### config.mk
export PLATFORM = ihp-sg13g2
export DESIGN_NAME = pmod_als_spi_master
export DESIGN_NICKNAME = d
export VERILOG_FILES = /design/src/rtl/pmod_als_spi_master_pkg.sv /design/src/rtl/pmod_als_spi_master_sclk_gen.sv /design/src/rtl/pmod_als_spi_master.sv
export SDC_FILE = /design/constraint.sdc
export NUM_CORES = 1
export LEC_CHECK = 0
export BUFFER_PORTS_ARGS = -buffer_cell sg13g2_buf_2
export CAP_MARGIN = 10
export CORE_AREA = 22 22 178 181
export CTS_CLUSTER_DIAMETER = 150
export DETAILED_ROUTE_END_ITERATION = 8
export DIE_AREA = 0 0 200 203
export GPL_TIMING_DRIVEN = 0
export HOLD_SLACK_MARGIN = 0.02
export SYNTH_ARGS = -nofsm -noshare
export SYNTH_HDL_FRONTEND = slang
export SYNTH_SLANG_ARGS = --single-unit
### constraint.sdc
create_clock -name clk -period 3.2 [get_ports clk]
set_input_delay 0.8 -clock clk [delete_from_list [all_inputs] [get_ports clk]]
set_output_delay 0.8 -clock clk [all_outputs]
set_load 0.02 [all_outputs]
### src/rtl/pmod_als_spi_master_pkg.sv
// Shared types and helpers for the PmodALS SPI master: FSM state encoding,
// LED count and the bargraph renderer.
package pmod_als_spi_master_pkg;

    typedef enum logic [2:0] {
        ST_IDLE  = 3'd0,
        ST_SETUP = 3'd1,
        ST_SHIFT = 3'd2,
        ST_HOLD  = 3'd3,
        ST_GAP   = 3'd4
    } spi_state_e;

    localparam int BAR_LEDS = 16;

    // Lights LEDs 0..top inclusive; a zero reading turns every LED off.
    function automatic logic [BAR_LEDS-1:0] bar_render(input logic [3:0] top,
                                                       input logic       nonzero);
        logic [BAR_LEDS-1:0] bar;
        bar = '0;
        for (int i = 0; i < BAR_LEDS; i++) begin
            bar[i] = nonzero && (i <= int'(top));
        end
        return bar;
    endfunction

endpackage

### src/rtl/pmod_als_spi_master_sclk_gen.sv
// SPI clock generator: a half-period counter that toggles sclk (CPOL=1) and
// reports rise/fall strobes plus the number of rising edges in the frame.
module pmod_als_spi_master_sclk_gen #(
    parameter int CLK_DIV    = 4,
    parameter int FRAME_BITS = 16
) (
    input  logic                              clk,
    input  logic                              rst_n,
    input  logic                              run,
    output logic                              sclk,
    output logic                              half_tick,
    output logic                              rise_tick,
    output logic                              fall_tick,
    output logic [$clog2(FRAME_BITS+1)-1:0]   edge_cnt
);

    localparam int HW = $clog2(CLK_DIV);
    localparam int EW = $clog2(FRAME_BITS + 1);
    localparam logic [HW-1:0] HALF_LAST = HW'(CLK_DIV - 1);
    localparam logic [EW-1:0] LAST_EDGE = EW'(FRAME_BITS);

    logic [HW-1:0] hcnt_q, hcnt_d;
    logic          sclk_q, sclk_d;
    logic [EW-1:0] edge_q, edge_d;

    // NOTE: every always_comb output gets a default first so no path leaves it unassigned (no latch).
    always_comb begin
        half_tick = run && (hcnt_q == HALF_LAST);
        rise_tick = half_tick && !sclk_q;
        // Once the last rising edge is done sclk stays high for the hold phase.
        fall_tick = half_tick && sclk_q && (edge_q != LAST_EDGE);
        hcnt_d    = '0;
        sclk_d    = 1'b1;
        edge_d    = '0;
        if (run) begin
            hcnt_d = half_tick ? '0 : hcnt_q + HW'(1);
            sclk_d = sclk_q ^ (rise_tick || fall_tick);
            edge_d = edge_q + EW'(rise_tick);
        end
    end

    // NOTE: sequential state uses non-blocking assignments so all flops update together.
    always_ff @(posedge clk or negedge rst_n) begin
        if (!rst_n) begin
            hcnt_q <= '0;
            sclk_q <= 1'b1;
            edge_q <= '0;
        end else begin
            hcnt_q <= hcnt_d;
            sclk_q <= sclk_d;
            edge_q <= edge_d;
        end
    end

    assign sclk     = sclk_q;
    assign edge_cnt = edge_q;

endmodule

### src/rtl/pmod_als_spi_master.sv
// Self-timed SPI master for ADC081S021-style light sensors: frame FSM, shift
// register, data-field extract, periodic auto-sampling and LED rendering.
module pmod_als_spi_master
    import pmod_als_spi_master_pkg::*;
#(
    parameter int CLK_DIV    = 4,
    parameter int FRAME_BITS = 16,
    parameter int DATA_MSB   = 12,
    parameter int DATA_LSB   = 5,
    parameter int CS_GAP     = 8,
    parameter int PERIOD_W   = 24
) (
    input  logic                         clk,
    input  logic                         rst_n,
    input  logic                         miso,
    input  logic                         start,
    input  logic                         auto_en,
    input  logic [PERIOD_W-1:0]          sample_period,
    input  logic                         bar_mode,
    output logic                         sclk,
    output logic                         cs_n,
    output logic                         busy,
    output logic [DATA_MSB-DATA_LSB:0]   data,
    output logic [FRAME_BITS-1:0]        frame_raw,
    output logic                         data_valid,
    output logic [BAR_LEDS-1:0]          led
);

    localparam int DW = DATA_MSB - DATA_LSB + 1;
    localparam int EW = $clog2(FRAME_BITS + 1);
    localparam int GW = $clog2(CS_GAP + 1);
    localparam logic [EW-1:0] LAST_EDGE = EW'(FRAME_BITS);
    localparam logic [GW-1:0] GAP_LAST  = GW'(CS_GAP - 1);

    spi_state_e              state_q, state_d;
    logic                    cs_n_q, cs_n_d;
    logic [FRAME_BITS-1:0]   shift_q, shift_d;
    logic [FRAME_BITS-1:0]   frame_q, frame_d;
    logic [DW-1:0]           data_q, data_d;
    logic                    dv_q, dv_d;
    logic [BAR_LEDS-1:0]     led_q, led_d;
    logic [GW-1:0]           gap_q, gap_d;
    logic [PERIOD_W-1:0]     per_q, per_d;
    logic                    pend_q, pend_d;

    logic                    gen_run;
    logic                    half_tick, rise_tick, fall_tick;
    logic [EW-1:0]           edge_cnt;
    logic [PERIOD_W-1:0]     per_last;
    logic                    auto_tick;
    logic [BAR_LEDS-1:0]     led_raw;

    assign gen_run = (state_q == ST_SETUP) || (state_q == ST_SHIFT) || (state_q == ST_HOLD);

    pmod_als_spi_master_sclk_gen #(
        .CLK_DIV    (CLK_DIV),
        .FRAME_BITS (FRAME_BITS)
    ) u_sclk_gen (
        .clk       (clk),
        .rst_n     (rst_n),
        .run       (gen_run),
        .sclk      (sclk),
        .half_tick (half_tick),
        .rise_tick (rise_tick),
        .fall_tick (fall_tick),
        .edge_cnt  (edge_cnt)
    );

    // Auto timer: a period of 0 or 1 degenerates to a tick every clock.
    always_comb begin
        per_last  = (sample_period > PERIOD_W'(1)) ? sample_period - PERIOD_W'(1) : '0;
        auto_tick = auto_en && (per_q >= per_last);
        per_d     = (!auto_en || auto_tick) ? '0 : per_q + PERIOD_W'(1);
        pend_d    = '0;
        if (auto_en && (state_q != ST_IDLE)) begin
            pend_d = pend_q || auto_tick;
        end
    end

    always_comb begin
        state_d = state_q;
        cs_n_d  = cs_n_q;
        shift_d = shift_q;
        frame_d = frame_q;
        data_d  = data_q;
        dv_d    = 1'b0;
        gap_d   = '0;
        unique case (state_q)
            ST_IDLE: begin
                // start and an auto tick arriving together launch a single frame.
                if (start || auto_tick || pend_q) begin
                    state_d = ST_SETUP;
                    cs_n_d  = 1'b0;
                end
            end
            ST_SETUP: begin
                if (fall_tick) begin
                    state_d = ST_SHIFT;
                end
            end
            ST_SHIFT: begin
                if (rise_tick) begin
                    shift_d = {shift_q[FRAME_BITS-2:0], miso};
                end
                if (half_tick && (edge_cnt == LAST_EDGE)) begin
                    state_d = ST_HOLD;
                end
            end
            ST_HOLD: begin
                if (half_tick) begin
                    state_d = ST_GAP;
                    cs_n_d  = 1'b1;
                    frame_d = shift_q;
                    data_d  = shift_q[DATA_MSB:DATA_LSB];
                    dv_d    = 1'b1;
                end
            end
            ST_GAP: begin
                gap_d = gap_q + GW'(1);
                if (gap_q == GAP_LAST) begin
                    state_d = ST_IDLE;
                    gap_d   = '0;
                end
            end
            default: begin
                state_d = ST_IDLE;
                cs_n_d  = 1'b1;
            end
        endcase
    end

    // led is re-rendered every clock so a bar_mode change shows on the next edge.
    assign led_raw = BAR_LEDS'(data_q);
    assign led_d   = bar_mode ? bar_render(data_q[DW-1 -: 4], |data_q) : led_raw;

    always_ff @(posedge clk or negedge rst_n) begin
        if (!rst_n) begin
            state_q <= ST_IDLE;
            cs_n_q  <= 1'b1;
            shift_q <= '0;
            frame_q <= '0;
            data_q  <= '0;
            dv_q    <= 1'b0;
            led_q   <= '0;
            gap_q   <= '0;
            per_q   <= '0;
            pend_q  <= 1'b0;
        end else begin
            state_q <= state_d;
            cs_n_q  <= cs_n_d;
            shift_q <= shift_d;
            frame_q <= frame_d;
            data_q  <= data_d;
            dv_q    <= dv_d;
            led_q   <= led_d;
            gap_q   <= gap_d;
            per_q   <= per_d;
            pend_q  <= pend_d;
        end
    end

    assign cs_n       = cs_n_q;
    assign busy       = (state_q != ST_IDLE);
    assign data       = data_q;
    assign frame_raw  = frame_q;
    assign data_valid = dv_q;
    assign led        = led_q;

endmodule
Word-level counts from Yosys, hierarchy flattened
Cells that the tools add are included.
- shifts and indexed selects: 0
- reduce and logical (&&, ||, !) cells: 39
- equality and inequality tests: 13
- bitwise gates (word level): 2
- $mul: 0
- $lt $le $gt $ge: 17
- add/subtract/negate cells: 5
- mux-type cells: 21
- divide/modulo/power cells: 0
- operators with widths (operator ; count):
    $mux 24 ; 2
    $le 4x4->1 const A ; 8
    $add 24x1->24 const B ; 1
    $ge 24x24->1 ; 1
    $gt 24x1->1 const B ; 1
    $sub 24x1->24 const B ; 1
    $logic_and 1x1->1 ; 22
    $le 3x4->1 const A ; 4
    $mux 16 ; 1
    $mux 3 ; 5
    $pmux 3 s5 ; 1
    $le 2x4->1 const A ; 2
    $mux 4 ; 2
    $ne 2x2->1 const B ; 4
    $reduce_or 8->1 ; 1
    $logic_or 1x1->1 ; 7
    $eq 3x2->1 const B ; 2
    $mux 1 ; 6
    $add 5x1->5 ; 1
    $eq 5x5->1 const B ; 1
    $mux 5 ; 1
    $ne 5x5->1 const B ; 1
    $reduce_and 5->1 ; 1
    $add 4x1->4 const B ; 1
    17 further kinds ; 20
- memory bits (writable): 0
- output and inout port bits: 44
- latch bits: 0
- memories: 0
- bits in read-only memories: 0
- flip-flop bits (word level): 98

Longest topological paths before layout
Gate-level depths: netlist of run 1.
- depth in word-level cells: 9
- depth in mapped cells: 14
- gate-level depth less buffers: 9

By module
A second synthesis of run 1 with hierarchy kept.
- cell total of the unflattened synthesis: 639
- area total of the unflattened synthesis: 10341.7 um2
- by module, submodules not included (module ; area an instance (um2) ; sequential area each (um2) ; cells each ; instances):
    pmod_als_spi_master ; 9630.5 ; 4017.1 ; 596 ; 1
    pmod_als_spi_master_sclk_gen ; 711.2 ; 391.9 ; 43 ; 1

Worst setup path before layout of run 1
No wires, ideal clock.
- path kind: input to register
- from: input sample_period[2]
- to: register per_q[16]
- arrival time: 2.514 ns
- stages: 14
- setup time: 0.118 ns
- slack: 0.568 ns
- path buffers: 5
- cell sequence: buf_8 nor4_2 and4_1 buf_8 nand3b_1 buf_4 mux2_1 nand3_1 a221oi_1 nand3_1 o21ai_1 buf_8 buf_16 and3_1
- cells in the longest elaborated chain, start to end: 6
- elaborated cells on any way between the ends: 7
- ends and longest elaborated chain (what ; RTL line ; RTL):
    start, declared ; pmod_als_spi_master.sv:18 ; input logic [PERIOD_W-1:0] sample_period,
    $sub 24x1->24 / $gt 24x1->1 (equally long branches) ; pmod_als_spi_master.sv:71 ; per_last = (sample_period > PERIOD_W'(1)) ? sample_period - PERIOD_W'(1) : '0;
    $mux 24 (*) ; pmod_als_spi_master.sv:71 ;
    $ge 24x24->1 (*) ; pmod_als_spi_master.sv:72 ; auto_tick = auto_en && (per_q >= per_last);
    $logic_and 1x1->1 (*) ; pmod_als_spi_master.sv:72 ;
    $logic_or 1x1->1 (*) ; pmod_als_spi_master.sv:73 ; per_d = (!auto_en || auto_tick) ? '0 : per_q + PERIOD_W'(1);
    $mux 24 (*) ; pmod_als_spi_master.sv:73 ;
    named net per_d[16] ; pmod_als_spi_master.sv:43 ; logic [PERIOD_W-1:0] per_q, per_d;
    end signal, assigned ; pmod_als_spi_master.sv:157 ; per_q <= per_d;
    end, declared ; pmod_als_spi_master.sv:43 ;
Mark *: on every way through the listed nets, which the timed path passes. The rest lies on a longest branch.
A chain may end at the register's enable or synchronous reset.

Worst setup path after layout of run 1
- from: input sample_period[3]
- to: register per_q[19]
Same word-level chain as after synthesis.

==> qor.csv, run 1 <==
stage,metric,value,unit
floorplan,ios,74,
worst_setup_path,reg2reg_depth,12,
worst_setup_path,slowest_delay,240,ps
run_status,violations,max-fanout violations,
clock_tree,cts_tree,built,
worst_setup_path,crit_arrival,3200,ps
worst_setup_path,r2r_slack,1050,ps
clock_tree,cts_setup_buffers,0,
floorplan,row_count,41,
routing,drt-total-wl,18.0,mm
grt,use_metal3,9.22,%
sta,skew,8.07,ps
worst_hold_path,hold_class,flop to flop,
clock_tree,hold_buffers,0,
routing,wire_per_inst,25.5,um
clock_tree,clockBufferDepth,2,
final_layout,synthToLayoutAreaGrowth,16.6,%
final_layout,antenna_cells,0,
floorplan,die_w,200,um
final_layout,fin_cells,708,
pwr,ir_drop,3410,uV
synthesis,synth_area_leaders,"dfrbpq_1, mux2_1, o21ai_1",
synthesis,postSynthAreaPerCell,16.3,um^2
pwr,p_leak,870,nW
synthesis,synth.distinct_cells,31,
synthesis,synth_top_cell_by_area,dfrbpq_1,
worst_setup_path,cp_num_buf_inv,8,
sta,max_slew_margin,86.9,%
grt,busiest_layer,Metal2,
final_layout,layout.nets,734,
floorplan,nWellTaps,0,
grt,grt_max_degree,17,
worst_setup_path,cp_slowest_cell,nor4_2,
synthesis,syn_nets,619,
placement,dpl.cell_count,685,
grt,use_metal4,0.0216,%
grt,grt_pass1_vias,4473,
placement,dpl.hpwl,14.3,mm
pwr,power_density,266,nW/um^2
synthesis,synthCells,589,
clock_tree,clk_latency,300,ps
grt,grt_first_pass_wirelength,28.8,mm
worst_setup_path,cp-end-kind,flop,
synthesis,synth-seq-cells,90,
placement,gp_congestion,0.522,
sta,max_freq,0.330,GHz
grt,overflow,0,
floorplan,core_area,24100,um^2
worst_setup_path,required,3370,ps
clock_tree,clock-sinks,90,
worst_setup_path,crit_type,input port to flop,
worst_setup_path,start_kind,input port,
worst_setup_path,critical_path_depth,17,
run,drv_cap,0,
final_layout,drive_gt1_share,14.7,%
worst_hold_path,worstHoldPathCells,1,
placement,port_buffers,63,
sta,final_max_slew_viol_count,0,
routing,ant_nets,0,
synthesis,synthDominantCellAreaShare,45.9,%
clock_tree,path_clk_slew,30,ps
floorplan,die-area,40600,um^2
sta,worstMarginPinSlew,328,ps
sta,hold_ws,287,ps
grt,antenna_found_initial,0,
worst_setup_path,cp_common_cell,buf_2,
routing,dr.pass1.iters,4,
synthesis,yosysWarnings,1,
routing,drc,0,
sta,min_period,3030,ps
clock_tree,cts_buffers,17,
run_status,status,"complete, but fails checks",
sta,setup_tns,0,ps
sta,period_share,94.6,%
sta,fanout_violations,1,
clock_tree,htreeDepth,4,
final_layout,layout_common_cells,"dfrbpq_1, buf_2, buf_1, nor2_1, o21ai_1",
worst_setup_path,crit_chain,buf_2 > nor4_2 > buf_2 > and4_1 > buf_8 > nand3b_1 > buf_4 > mux2_1 > nand3_1 > a221oi_1 > nand3_1 > o21ai_1 > buf_8 > buf_2 > buf_16 > buf_1 > and3_1,
routing,drtIter0Drc,273,
worst_setup_path,crit_path_max_fanout,8,
grt,grtUsagemetal2,15.5,%
sta,rsz0062_at_grt,false,
worst_setup_path,critPathTopFamily,buffers and inverters,
synthesis,synth_flop_cell,dfrbpq_1,
sta,setup_viol,0,
clock_tree,clock-root-buffer,buf_8,
floorplan,initial_core_util,39.8,%
routing,routed-via-count,4403,
sta,hold_viol,0,
synthesis,ys_seq_area_share,45.9,%
routing,vias_per_cell,6.22,
synthesis,netlist_area,9600,um^2
floorplan,die_y,203,um
final_layout,mostFrequentLayoutCell,dfrbpq_1,
grt,gr-usage-all-layers,6.03,%
==> final timing paths <==
check	start	endpoint
worst max-delay path	sample_period[3]	per_q[19]
worst min-delay path	gap_q[3]	gap_q[3]
worst max register to register	per_q[0]	per_q[23]
worst min register to register	gap_q[3]	gap_q[3]
max in group asynchronous	rst_n	led[2]
min in group asynchronous	rst_n	per_q[9]
==> power by group <==
part | total [mW] | internal (mW) | switching [mW]
clock network | 1.09 | 0.753 | 0.333
registers | 1.62 | 1.60 | 0.0194
logic | 0.273 | 0.108 | 0.165
total | 2.98 | 2.46 | 0.517
==> metrics by stage <==
| stage | util (%) | setup WS (ps) | total power, mW | cell area [um^2] |
|---|---|---|---|---|
| 5_1_grt | 46.4 | 61.6 | 3.08 | 11200 |
| 3_3_place_gp | 42.2 | 239 | 1.89 | 10200 |
| 2_1_floorplan | - | 568 | 1.81 | 9600 |
| 3_5_place_dp | 43.2 | -318 | 1.91 | 10400 |
| 6_report | 46.4 | 174 | 2.98 | 11200 |
| 4_1_cts | 46.4 | 104 | 3.00 | 11200 |
==> registers in the layout, indices dropped and copies added (netlist names) <==
register and count:
cs_n 1, gap_q 4, u_sclk_gen.sclk 1, led 16
per_q 24, data_valid 1, frame_raw 16, u_sclk_gen.hcnt_q 2
state_q 3, u_sclk_gen.edge_cnt 5, shift_q 16, pend_q 1
==> metal layers <==
| layer | wire length, um | vias up |
|---|---|---|
| Metal1 | - | 2302 |
| Metal2 | 9900 | 2009 |
| Metal3 | 7670 | 90 |
| Metal4 | 455 | 2 |
| Metal5 | 6 | - |
==> synthesized netlist by cell type, types with 13 or more instances <==
cell,n
nand3_1,19
inv_1,35
nor3_1,17
nand2_1,33
xnor2_1,26
a21oi_1,27
and2_1,13
buf_1,45
nor2_1,52
o21ai_1,45
and3_1,31
mux2_1,39
dfrbpq_1,90
==> what timing repair did <==
item | CTS | global route
resized for setup | 1 | 1
endpoints found under the setup margin | 13 | 5
pin swaps | 0 | 0
==> kinds of logic after synthesis <==
logic type,share of synthesized area (%)
buffers and inverters,8.66
XOR/XNOR,5.75
multiplexers,7.37
AND/OR/NAND/NOR,22.5
flip-flops,45.9
AO/OA/AOI/OAI,9.74
==> final cells by class <==
| cell class | count | area (um^2) |
|---|---|---|
| timing repair buffer | 96 | 815 |
| fill | 1427 | 12900 |
| inverter | 35 | 191 |
| multi-input combinational | 399 | 4360 |
| buffer | 65 | 640 |
| clock inverter | 6 | 32.7 |
| clock buffer | 17 | 749 |
| sequential | 90 | 4410 |
No activity file was read; power rests on OpenSTA's default activity.
==> run 2: changes to the inputs <==
--- a/config.mk
+++ b/config.mk
@@ -7,12 +7,13 @@
 export LEC_CHECK = 0
 export BUFFER_PORTS_ARGS = -buffer_cell sg13g2_buf_2
 export CAP_MARGIN = 10
-export CORE_AREA = 22 22 178 181
+export CORE_AREA = 22 22 184 187
 export CTS_CLUSTER_DIAMETER = 150
 export DETAILED_ROUTE_END_ITERATION = 8
-export DIE_AREA = 0 0 200 203
+export DIE_AREA = 0 0 206 209
 export GPL_TIMING_DRIVEN = 0
 export HOLD_SLACK_MARGIN = 0.02
 export SYNTH_ARGS = -nofsm -noshare
 export SYNTH_HDL_FRONTEND = slang
+export SYNTH_HIERARCHICAL = 1
 export SYNTH_SLANG_ARGS = --single-unit
==> run 2 against run 1 <==
  * The run still ends with max-fanout violations unresolved
  * Register-to-register slack worse by 70 ps
  * Non-clock buffer count up 2
  * Worst hold slack worse by 7.3 ps
  * Via count up 12%
  * Global-route usage up 0.33 points
  * Synthesized cell count up 8.5%
  * Cell count up 7.1%
  * Sequential cell count unchanged
  * Clock power about the same
  * Sequential share of layout area down 2.4 points
==> qor.csv, run 2 <==
stage,metric,value,unit,change
final_layout,layout.nets,784,,+6.8%
routing,wl_metal4,577,um,+27%
pwr,power_density,229,nW/um^2,-14%
routing,dr.pass1.iters,4,,unchanged
routing,wire_per_inst,27.0,um,+6.1%
worst_setup_path,cp_slowest_cell,nor3_1,,
worst_setup_path,crit_path_max_fanout,8,,unchanged
routing,vias_per_cell,6.48,,+4.3%
grt,antenna_found_initial,0,,unchanged
synthesis,synth_area_leaders,"dfrbpq_1, mux2_1, nor4_2",,
final_layout,num-fill-cells,1561,,+9.4%
placement,dpl.hpwl,16.4,mm,+15%
sta,max_slew_margin,83.8,%,-3.1 points
worst_setup_path,slowest_delay,240,ps,about the same
synthesis,postSynthAreaPerCell,16.2,um^2,-0.66%
worst_setup_path,cp_num_buf_inv,6,,-2
final_layout,mostFrequentLayoutCell,dfrbpq_1,,
worst_setup_path,required,3350,ps,-20 ps
sta,final_max_slew_viol_count,0,,unchanged
synthesis,netlist_top_cells_count,"dfrbpq_1, nand2_1, o21ai_1, buf_1, nor2_1",,
clock_tree,path_clk_slew,30,ps,about the same
routing,wl_metal3,8.25,mm,+7.6%
synthesis,ys_seq_area_share,42.6,%,-3.3 points
placement,port_buffers,56,,-11%
run_status,violations,max-fanout violations,,
routing,drt-total-wl,20.5,mm,+14%
floorplan,row_count,43,,+4.9%
final_layout,drive_gt1_share,16.6,%,+1.9 points
synthesis,yosysMostFrequentCell,dfrbpq_1,,
clock_tree,htreeDepth,4,,unchanged
worst_setup_path,rr_startpoint,state_q[1],,
synthesis,yosysWarnings,4,,+3
sta,min_period,3010,ps,-14.1 ps
clock_tree,clockBufferDepth,2,,unchanged
grt,grt_pass1_vias,4962,,+11%
synthesis,syn_nets,669,,+8.1%
sta,hold_ws,279,ps,-7.34 ps
synthesis,netlist_area,10300,um^2,+7.8%
sta,hold_viol,0,,unchanged
floorplan,ios,74,,unchanged
worst_setup_path,crit_arrival,3160,ps,-40 ps
routing,routed-via-count,4915,,+12%
worst_hold_path,hold_class,flop to flop,,
sta,max_freq,0.332,GHz,+0.47%
clock_tree,cts_setup_buffers,0,,unchanged
floorplan,nWellTaps,0,,unchanged
synthesis,synth_flop_cell,dfrbpq_1,,
run_status,status,"complete, but fails checks",,
clock_tree,hold_buffers,0,,unchanged
grt,grt_max_degree,17,,unchanged
floorplan,die-area,43100,um^2,+6.0%
pwr,p_leak,967,nW,+11%
worst_hold_path,hp-start,gap_q[3],,
pwr,ir_drop,6470,uV,+90%
placement,gp_congestion,0.487,,-6.8%
final_layout,fin_cells,758,,+7.1%
routing,wl_metal2,11.6,mm,+18%
grt,overflow,0,,unchanged
sta,rsz0062_at_grt,false,,
clock_tree,clk_latency,290,ps,about the same
worst_setup_path,cp-end-kind,flop,,
routing,routed.top_layer,Metal4,,
run,drv_cap,0,,unchanged
sta,skew,5.96,ps,-2.11 ps
final_layout,synthToLayoutAreaGrowth,15.3,%,
final_layout,largest-register,per_q,,
synthesis,synth.distinct_cells,36,,+16%
synthesis,synthDominantCellAreaShare,42.6,%,-3.3 points
clock_tree,clock-sinks,90,,unchanged
sta,setup_viol,0,,unchanged
clock_tree,clock-root-buffer,buf_8,,
floorplan,die_w,206,um,+3.0%
floorplan,die_y,209,um,+3.0%
clock_tree,post_cts_resized,0,,-1
sta,fanout_violations,1,,unchanged
clock_tree,cts_tree,built,,
floorplan,initial_core_util,39.3,%,-0.48 points
worst_setup_path,critPathTopFamily,simple AND/OR/NAND/NOR gates,,
floorplan,core_area,26300,um^2,+9.1%
worst_setup_path,start_kind,input port,,
grt,grt_first_pass_wirelength,32.5,mm,+13%
routing,ant_nets,0,,unchanged
sta,worstMarginPinSlew,406,ps,+78.2 ps
final_layout,layout_common_cells,"dfrbpq_1, buf_1, buf_2, nand2_1, o21ai_1",,
synthesis,synth_top_cell_by_area,dfrbpq_1,,
sta,period_share,94.1,%,-0.44 points
worst_setup_path,crit_chain,buf_4 > buf_1 > nor3_1 > nand3_1 > buf_4 > nor3_1 > mux2_1 > or4_1 > a221oi_1 > o21ai_1 > a21o_1 > and2_1 > buf_8 > buf_16 > buf_1 > nor4_2,,
synthesis,synth-seq-cells,90,,unchanged
worst_setup_path,crit_type,input port to flop,,
clock_tree,cts_buffers,17,,unchanged
grt,gr-usage-all-layers,6.35,%,+0.33 points
worst_setup_path,r2r_slack,980,ps,-70 ps
synthesis,synthCells,639,,+8.5%
routing,drtIter0Drc,302,,+11%
routing,drc,0,,unchanged
worst_setup_path,crit_path_start,sample_period[6],,
final_layout,antenna_cells,0,,unchanged
placement,dpl.cell_count,735,,+7.3%
final_layout,largest_reg_flops,24,,unchanged
## run 2: cell types whose count changed in the layout (fill, tap and decap cells not counted), moves of 7 or more
| cell | previous run | this run |
|---|---|---|
| buf_2 | 77 | 67 |
| nand2_1 | 33 | 46 |
| or3_1 | 0 | 11 |
| and3_1 | 31 | 7 |
| nor2_1 | 52 | 39 |
| nor4_2 | 1 | 19 |
| a21o_1 | 5 | 12 |
| nor4_1 | 6 | 23 |
| and2_1 | 13 | 28 |
## run 2: worst paths after layout
kind,to,cells past startpoint
setup / recovery,per_q[15],16
hold / removal,gap_q[3],1
setup reg to reg,frame_raw[15],12
hold reg to reg,gap_q[3],1
max in group asynchronous,led[9],6
min in group asynchronous,pend_q,3
## run 2: area by class of cell
class                           instances  area [um^2]  share of cell area (%)
Clock buffer                           17          749                    6.29
Inverter                               32          176                    1.48
Buffer                                 67          715                    6.00
Sequential cell                        90         4410                    37.0
Multi-Input combinational cell        450         5040                    42.3
Timing Repair Buffer                   96          798                    6.70
Clock inverter                          6         32.7                   0.274
## run 2: metrics by stage
step	setup TNS [ps]	setup WS [ps]	power [mW]	util [%]	cell area (um^2)
2_1_floorplan	0	607	1.60	-	10300
4_1_cts	0	218	2.75	45.3	11900
3_5_place_dp	-1120	-90.9	1.65	42.4	11100
6_report	0	188	2.73	45.3	11900
3_3_place_gp	0	274	1.64	41.3	10900
5_1_grt	0	43.9	2.80	45.3	11900
## run 2: cells by family after synthesis
logic type	share of synthesized area, %
XOR/XNOR	4.21
AO/OA/AOI/OAI	10.3
flip-flops	42.6
multiplexers	6.49
buffers and inverters	8.61
AND/OR/NAND/NOR	27.8
## run 2: power breakdown
part	switching [mW]	total, mW	internal [mW]
registers	0.00448	1.52	1.52
clock network	0.339	1.09	0.753
logic	0.0695	0.112	0.0429
## run 2: layer usage
layer | up-vias | track usage [%]
Metal5 | - | 0
Metal1 | 2529 | -
Metal2 | 2260 | 17.2
Metal3 | 126 | 9.07
Metal4 | 0 | 0.0202
==> run 3: changes to the inputs <==
--- a/config.mk
+++ b/config.mk
@@ -7,12 +7,13 @@
 export LEC_CHECK = 0
 export BUFFER_PORTS_ARGS = -buffer_cell sg13g2_buf_2
 export CAP_MARGIN = 10
-export CORE_AREA = 22 22 184 187
+export CORE_AREA = 22 22 161 164
 export CTS_CLUSTER_DIAMETER = 150
 export DETAILED_ROUTE_END_ITERATION = 8
-export DIE_AREA = 0 0 206 209
+export DIE_AREA = 0 0 183 186
 export GPL_TIMING_DRIVEN = 0
 export HOLD_SLACK_MARGIN = 0.02
+export PLACE_DENSITY = 0.76
 export SYNTH_ARGS = -nofsm -noshare
 export SYNTH_HDL_FRONTEND = slang
 export SYNTH_HIERARCHICAL = 1
==> run 3 against run 2 <==
  * The flow still finishes with violations (max-fanout violations)
  * Cell count unchanged
  * Via count increased by 1.5%
  * Clock skew decreased by 1.5 ps
  * First-iteration DRC count increased by 14%
  * Sequential power about the same
  * Combinational power about the same
  * Worst hold slack got worse by 0.54 ps
  * Non-clock buffer count unchanged
  * Clock power about the same
  * Sequential cell count unchanged
  * Worst setup slack got worse by 63 ps
  * Critical endpoint is now per_q[4]
==> qor.csv, run 3 (synthesis results as in run 2) <==
stage,metric,value,unit,change
run_status,violations,max-fanout violations,,
clock_tree,htreeDepth,4,,unchanged
sta,hold_ws,279,ps,-0.540 ps
clock_tree,cts_setup_buffers,0,,unchanged
run_status,status,"complete, but fails checks",,
routing,wire_per_inst,26.1,um,-3.5%
routing,wl_metal2,11.0,mm,-5.3%
pwr,p_leak,540,nW,-44%
clock_tree,clk_latency,290,ps,about the same
sta,skew,4.49,ps,-1.47 ps
sta,min_period,3070,ps,+63.3 ps
routing,vias_per_cell,6.58,,+1.5%
worst_setup_path,required,3340,ps,about the same
sta,hold_viol,0,,unchanged
worst_hold_path,hold_class,flop to flop,,
routing,wl_metal3,8.00,mm,-3.0%
clock_tree,clockBufferDepth,2,,unchanged
grt,grt_first_pass_wirelength,31.7,mm,-2.5%
grt,grt_max_degree,17,,unchanged
worst_setup_path,reg2reg_depth,14,,+2
routing,drc,0,,unchanged
pwr,ir_drop,4650,uV,-28%
placement,dpl.cell_count,735,,unchanged
worst_setup_path,start_kind,input port,,
sta,max_slew_margin,83.9,%,+0.12 points
sta,final_max_slew_viol_count,0,,unchanged
worst_setup_path,cp-end-kind,flop,,
placement,port_buffers,56,,unchanged
floorplan,die_y,186,um,-11%
clock_tree,hold_buffers,0,,unchanged
floorplan,ios,74,,unchanged
placement,dpl.hpwl,15.5,mm,-5.5%
floorplan,nWellTaps,0,,unchanged
final_layout,drive_gt1_share,16.8,%,+0.13 points
clock_tree,clock-root-buffer,buf_8,,
final_layout,synthToLayoutAreaGrowth,15.4,%,about the same
worst_setup_path,rr_startpoint,per_q[2],,
floorplan,die_w,183,um,-11%
sta,rsz0062_at_grt,false,,
clock_tree,post_cts_resized,0,,unchanged
final_layout,mostFrequentLayoutCell,dfrbpq_1,,
worst_setup_path,crit_path_max_fanout,8,,unchanged
final_layout,fin_cells,758,,unchanged
final_layout,layout_common_cells,"dfrbpq_1, buf_1, buf_2, nand2_1, o21ai_1",,
clock_tree,path_clk_slew,30,ps,about the same
worst_setup_path,crit_path_start,sample_period[11],,
placement,gp_congestion,0.528,,+8.5%
pwr,totalPowerFinal,2.73,mW,+0.11%
routing,dr.pass1.iters,4,,unchanged
final_layout,antenna_cells,0,,unchanged
sta,fanout_violations,1,,unchanged
floorplan,core_area,19400,um^2,-26%
run,drv_cap,0,,unchanged
worst_setup_path,r2r_end,per_q[4],,
sta,layout_setup_ws,125,ps,-63.3 ps
floorplan,row_count,37,,-14%
final_layout,largest-register,per_q,,
grt,overflow,0,,unchanged
routing,ant_nets,0,,unchanged
final_layout,layout.nets,784,,unchanged
grt,antenna_found_initial,0,,unchanged
worst_setup_path,crit_type,input port to flop,,
final_layout,largest_reg_flops,24,,unchanged
routing,wl_metal4,739,um,+28%
sta,period_share,96.1,%,+2.0 points
clock_tree,cts_buffers,17,,unchanged
floorplan,initial_core_util,53.3,%,+14 points
pwr,power_density,229,nW/um^2,about the same
worst_setup_path,crit_path_end,per_q[4],,
sta,worstMarginPinSlew,403,ps,-3.08 ps
floorplan,die-area,34000,um^2,-21%
grt,gr-usage-all-layers,7.96,%,+1.6 points
final_layout,fin_util,61.5,%,+16 points
worst_setup_path,crit_arrival,3210,ps,+50 ps
routing,routed.top_layer,Metal4,,
routing,routed-via-count,4991,,+1.5%
worst_setup_path,r2r_slack,970,ps,about the same
grt,grt_pass1_vias,4926,,-0.73%
final_layout,num-fill-cells,1008,,-35%
sta,setup_viol,0,,unchanged
clock_tree,cts_tree,built,,
placement,dp_slack,-178,ps,-87.2 ps
routing,drt-total-wl,19.8,mm,-3.5%
sta,max_freq,0.325,GHz,-2.1%
routing,drtIter0Drc,345,,+14%
clock_tree,clock-sinks,90,,unchanged
-- run 3: changes by cell type in the layout (fill, tap and decap cells not counted) --
cell    previous run  this run
nor4_2            19        20
nor4_1            23        22
-- run 3: worst max-delay path, cell delays in order --
cell      delay (ps)
buf_4             60
buf_1            130
nor3_2           250
nand3_1          140
buf_4            120
nor3_1           190
mux2_1           200
or4_1            200
a221oi_1         110
o21ai_1          180
a21o_1           170
and2_1           100
buf_8             90
buf_16            70
buf_1            210
nor4_2           190
-- run 3: worst min-delay path by stage --
stage | from | endpoint | slack (ps) | cells past startpoint
4_1_cts | gap_q[3] | gap_q[3] | 280 | 1
3_3_place_gp | gap_q[3] | gap_q[3] | 270 | 1
2_1_floorplan | gap_q[3] | gap_q[3] | 260 | 1
3_5_place_dp | gap_q[3] | gap_q[3] | 270 | 1
5_1_grt | gap_q[3] | gap_q[3] | 280 | 1
6_report | gap_q[3] | gap_q[3] | 280 | 1
-- run 3: report_power, final --
group / total (mW) / switching [mW] / internal [mW]
logic: 0.111 / 0.0685 / 0.0429
registers: 1.52 / 0.00426 / 1.52
clock network: 1.10 / 0.344 / 0.753
total: 2.73 / 0.416 / 2.32
-- run 3: cell type report --
class | instances | area (um^2) | area share [%]
clock inverters | 6 | 32.7 | 0.274
multi-input cells | 450 | 5050 | 42.3
repair buffers | 96 | 798 | 6.69
flip-flops and latches | 90 | 4410 | 36.9
clock buffers | 17 | 749 | 6.28
inverters | 32 | 176 | 1.47
plain buffers | 67 | 715 | 5.99
-- run 3: metal layers --
metal | vias to the layer above | track usage, %
Metal1 | 2530 | -
Metal4 | 0 | 0.298
Metal3 | 159 | 11.2
Metal2 | 2302 | 21.7
Metal5 | - | 0
-- run 3: per-stage QoR --
step                      setup TNS [ps]  cell area (um^2)
after floorplan                        0             10300
after global placement                 0             10900
after detailed placement           -2240             11100
after CTS                              0             11900
after global routing                   0             11900
final                                  0             11900
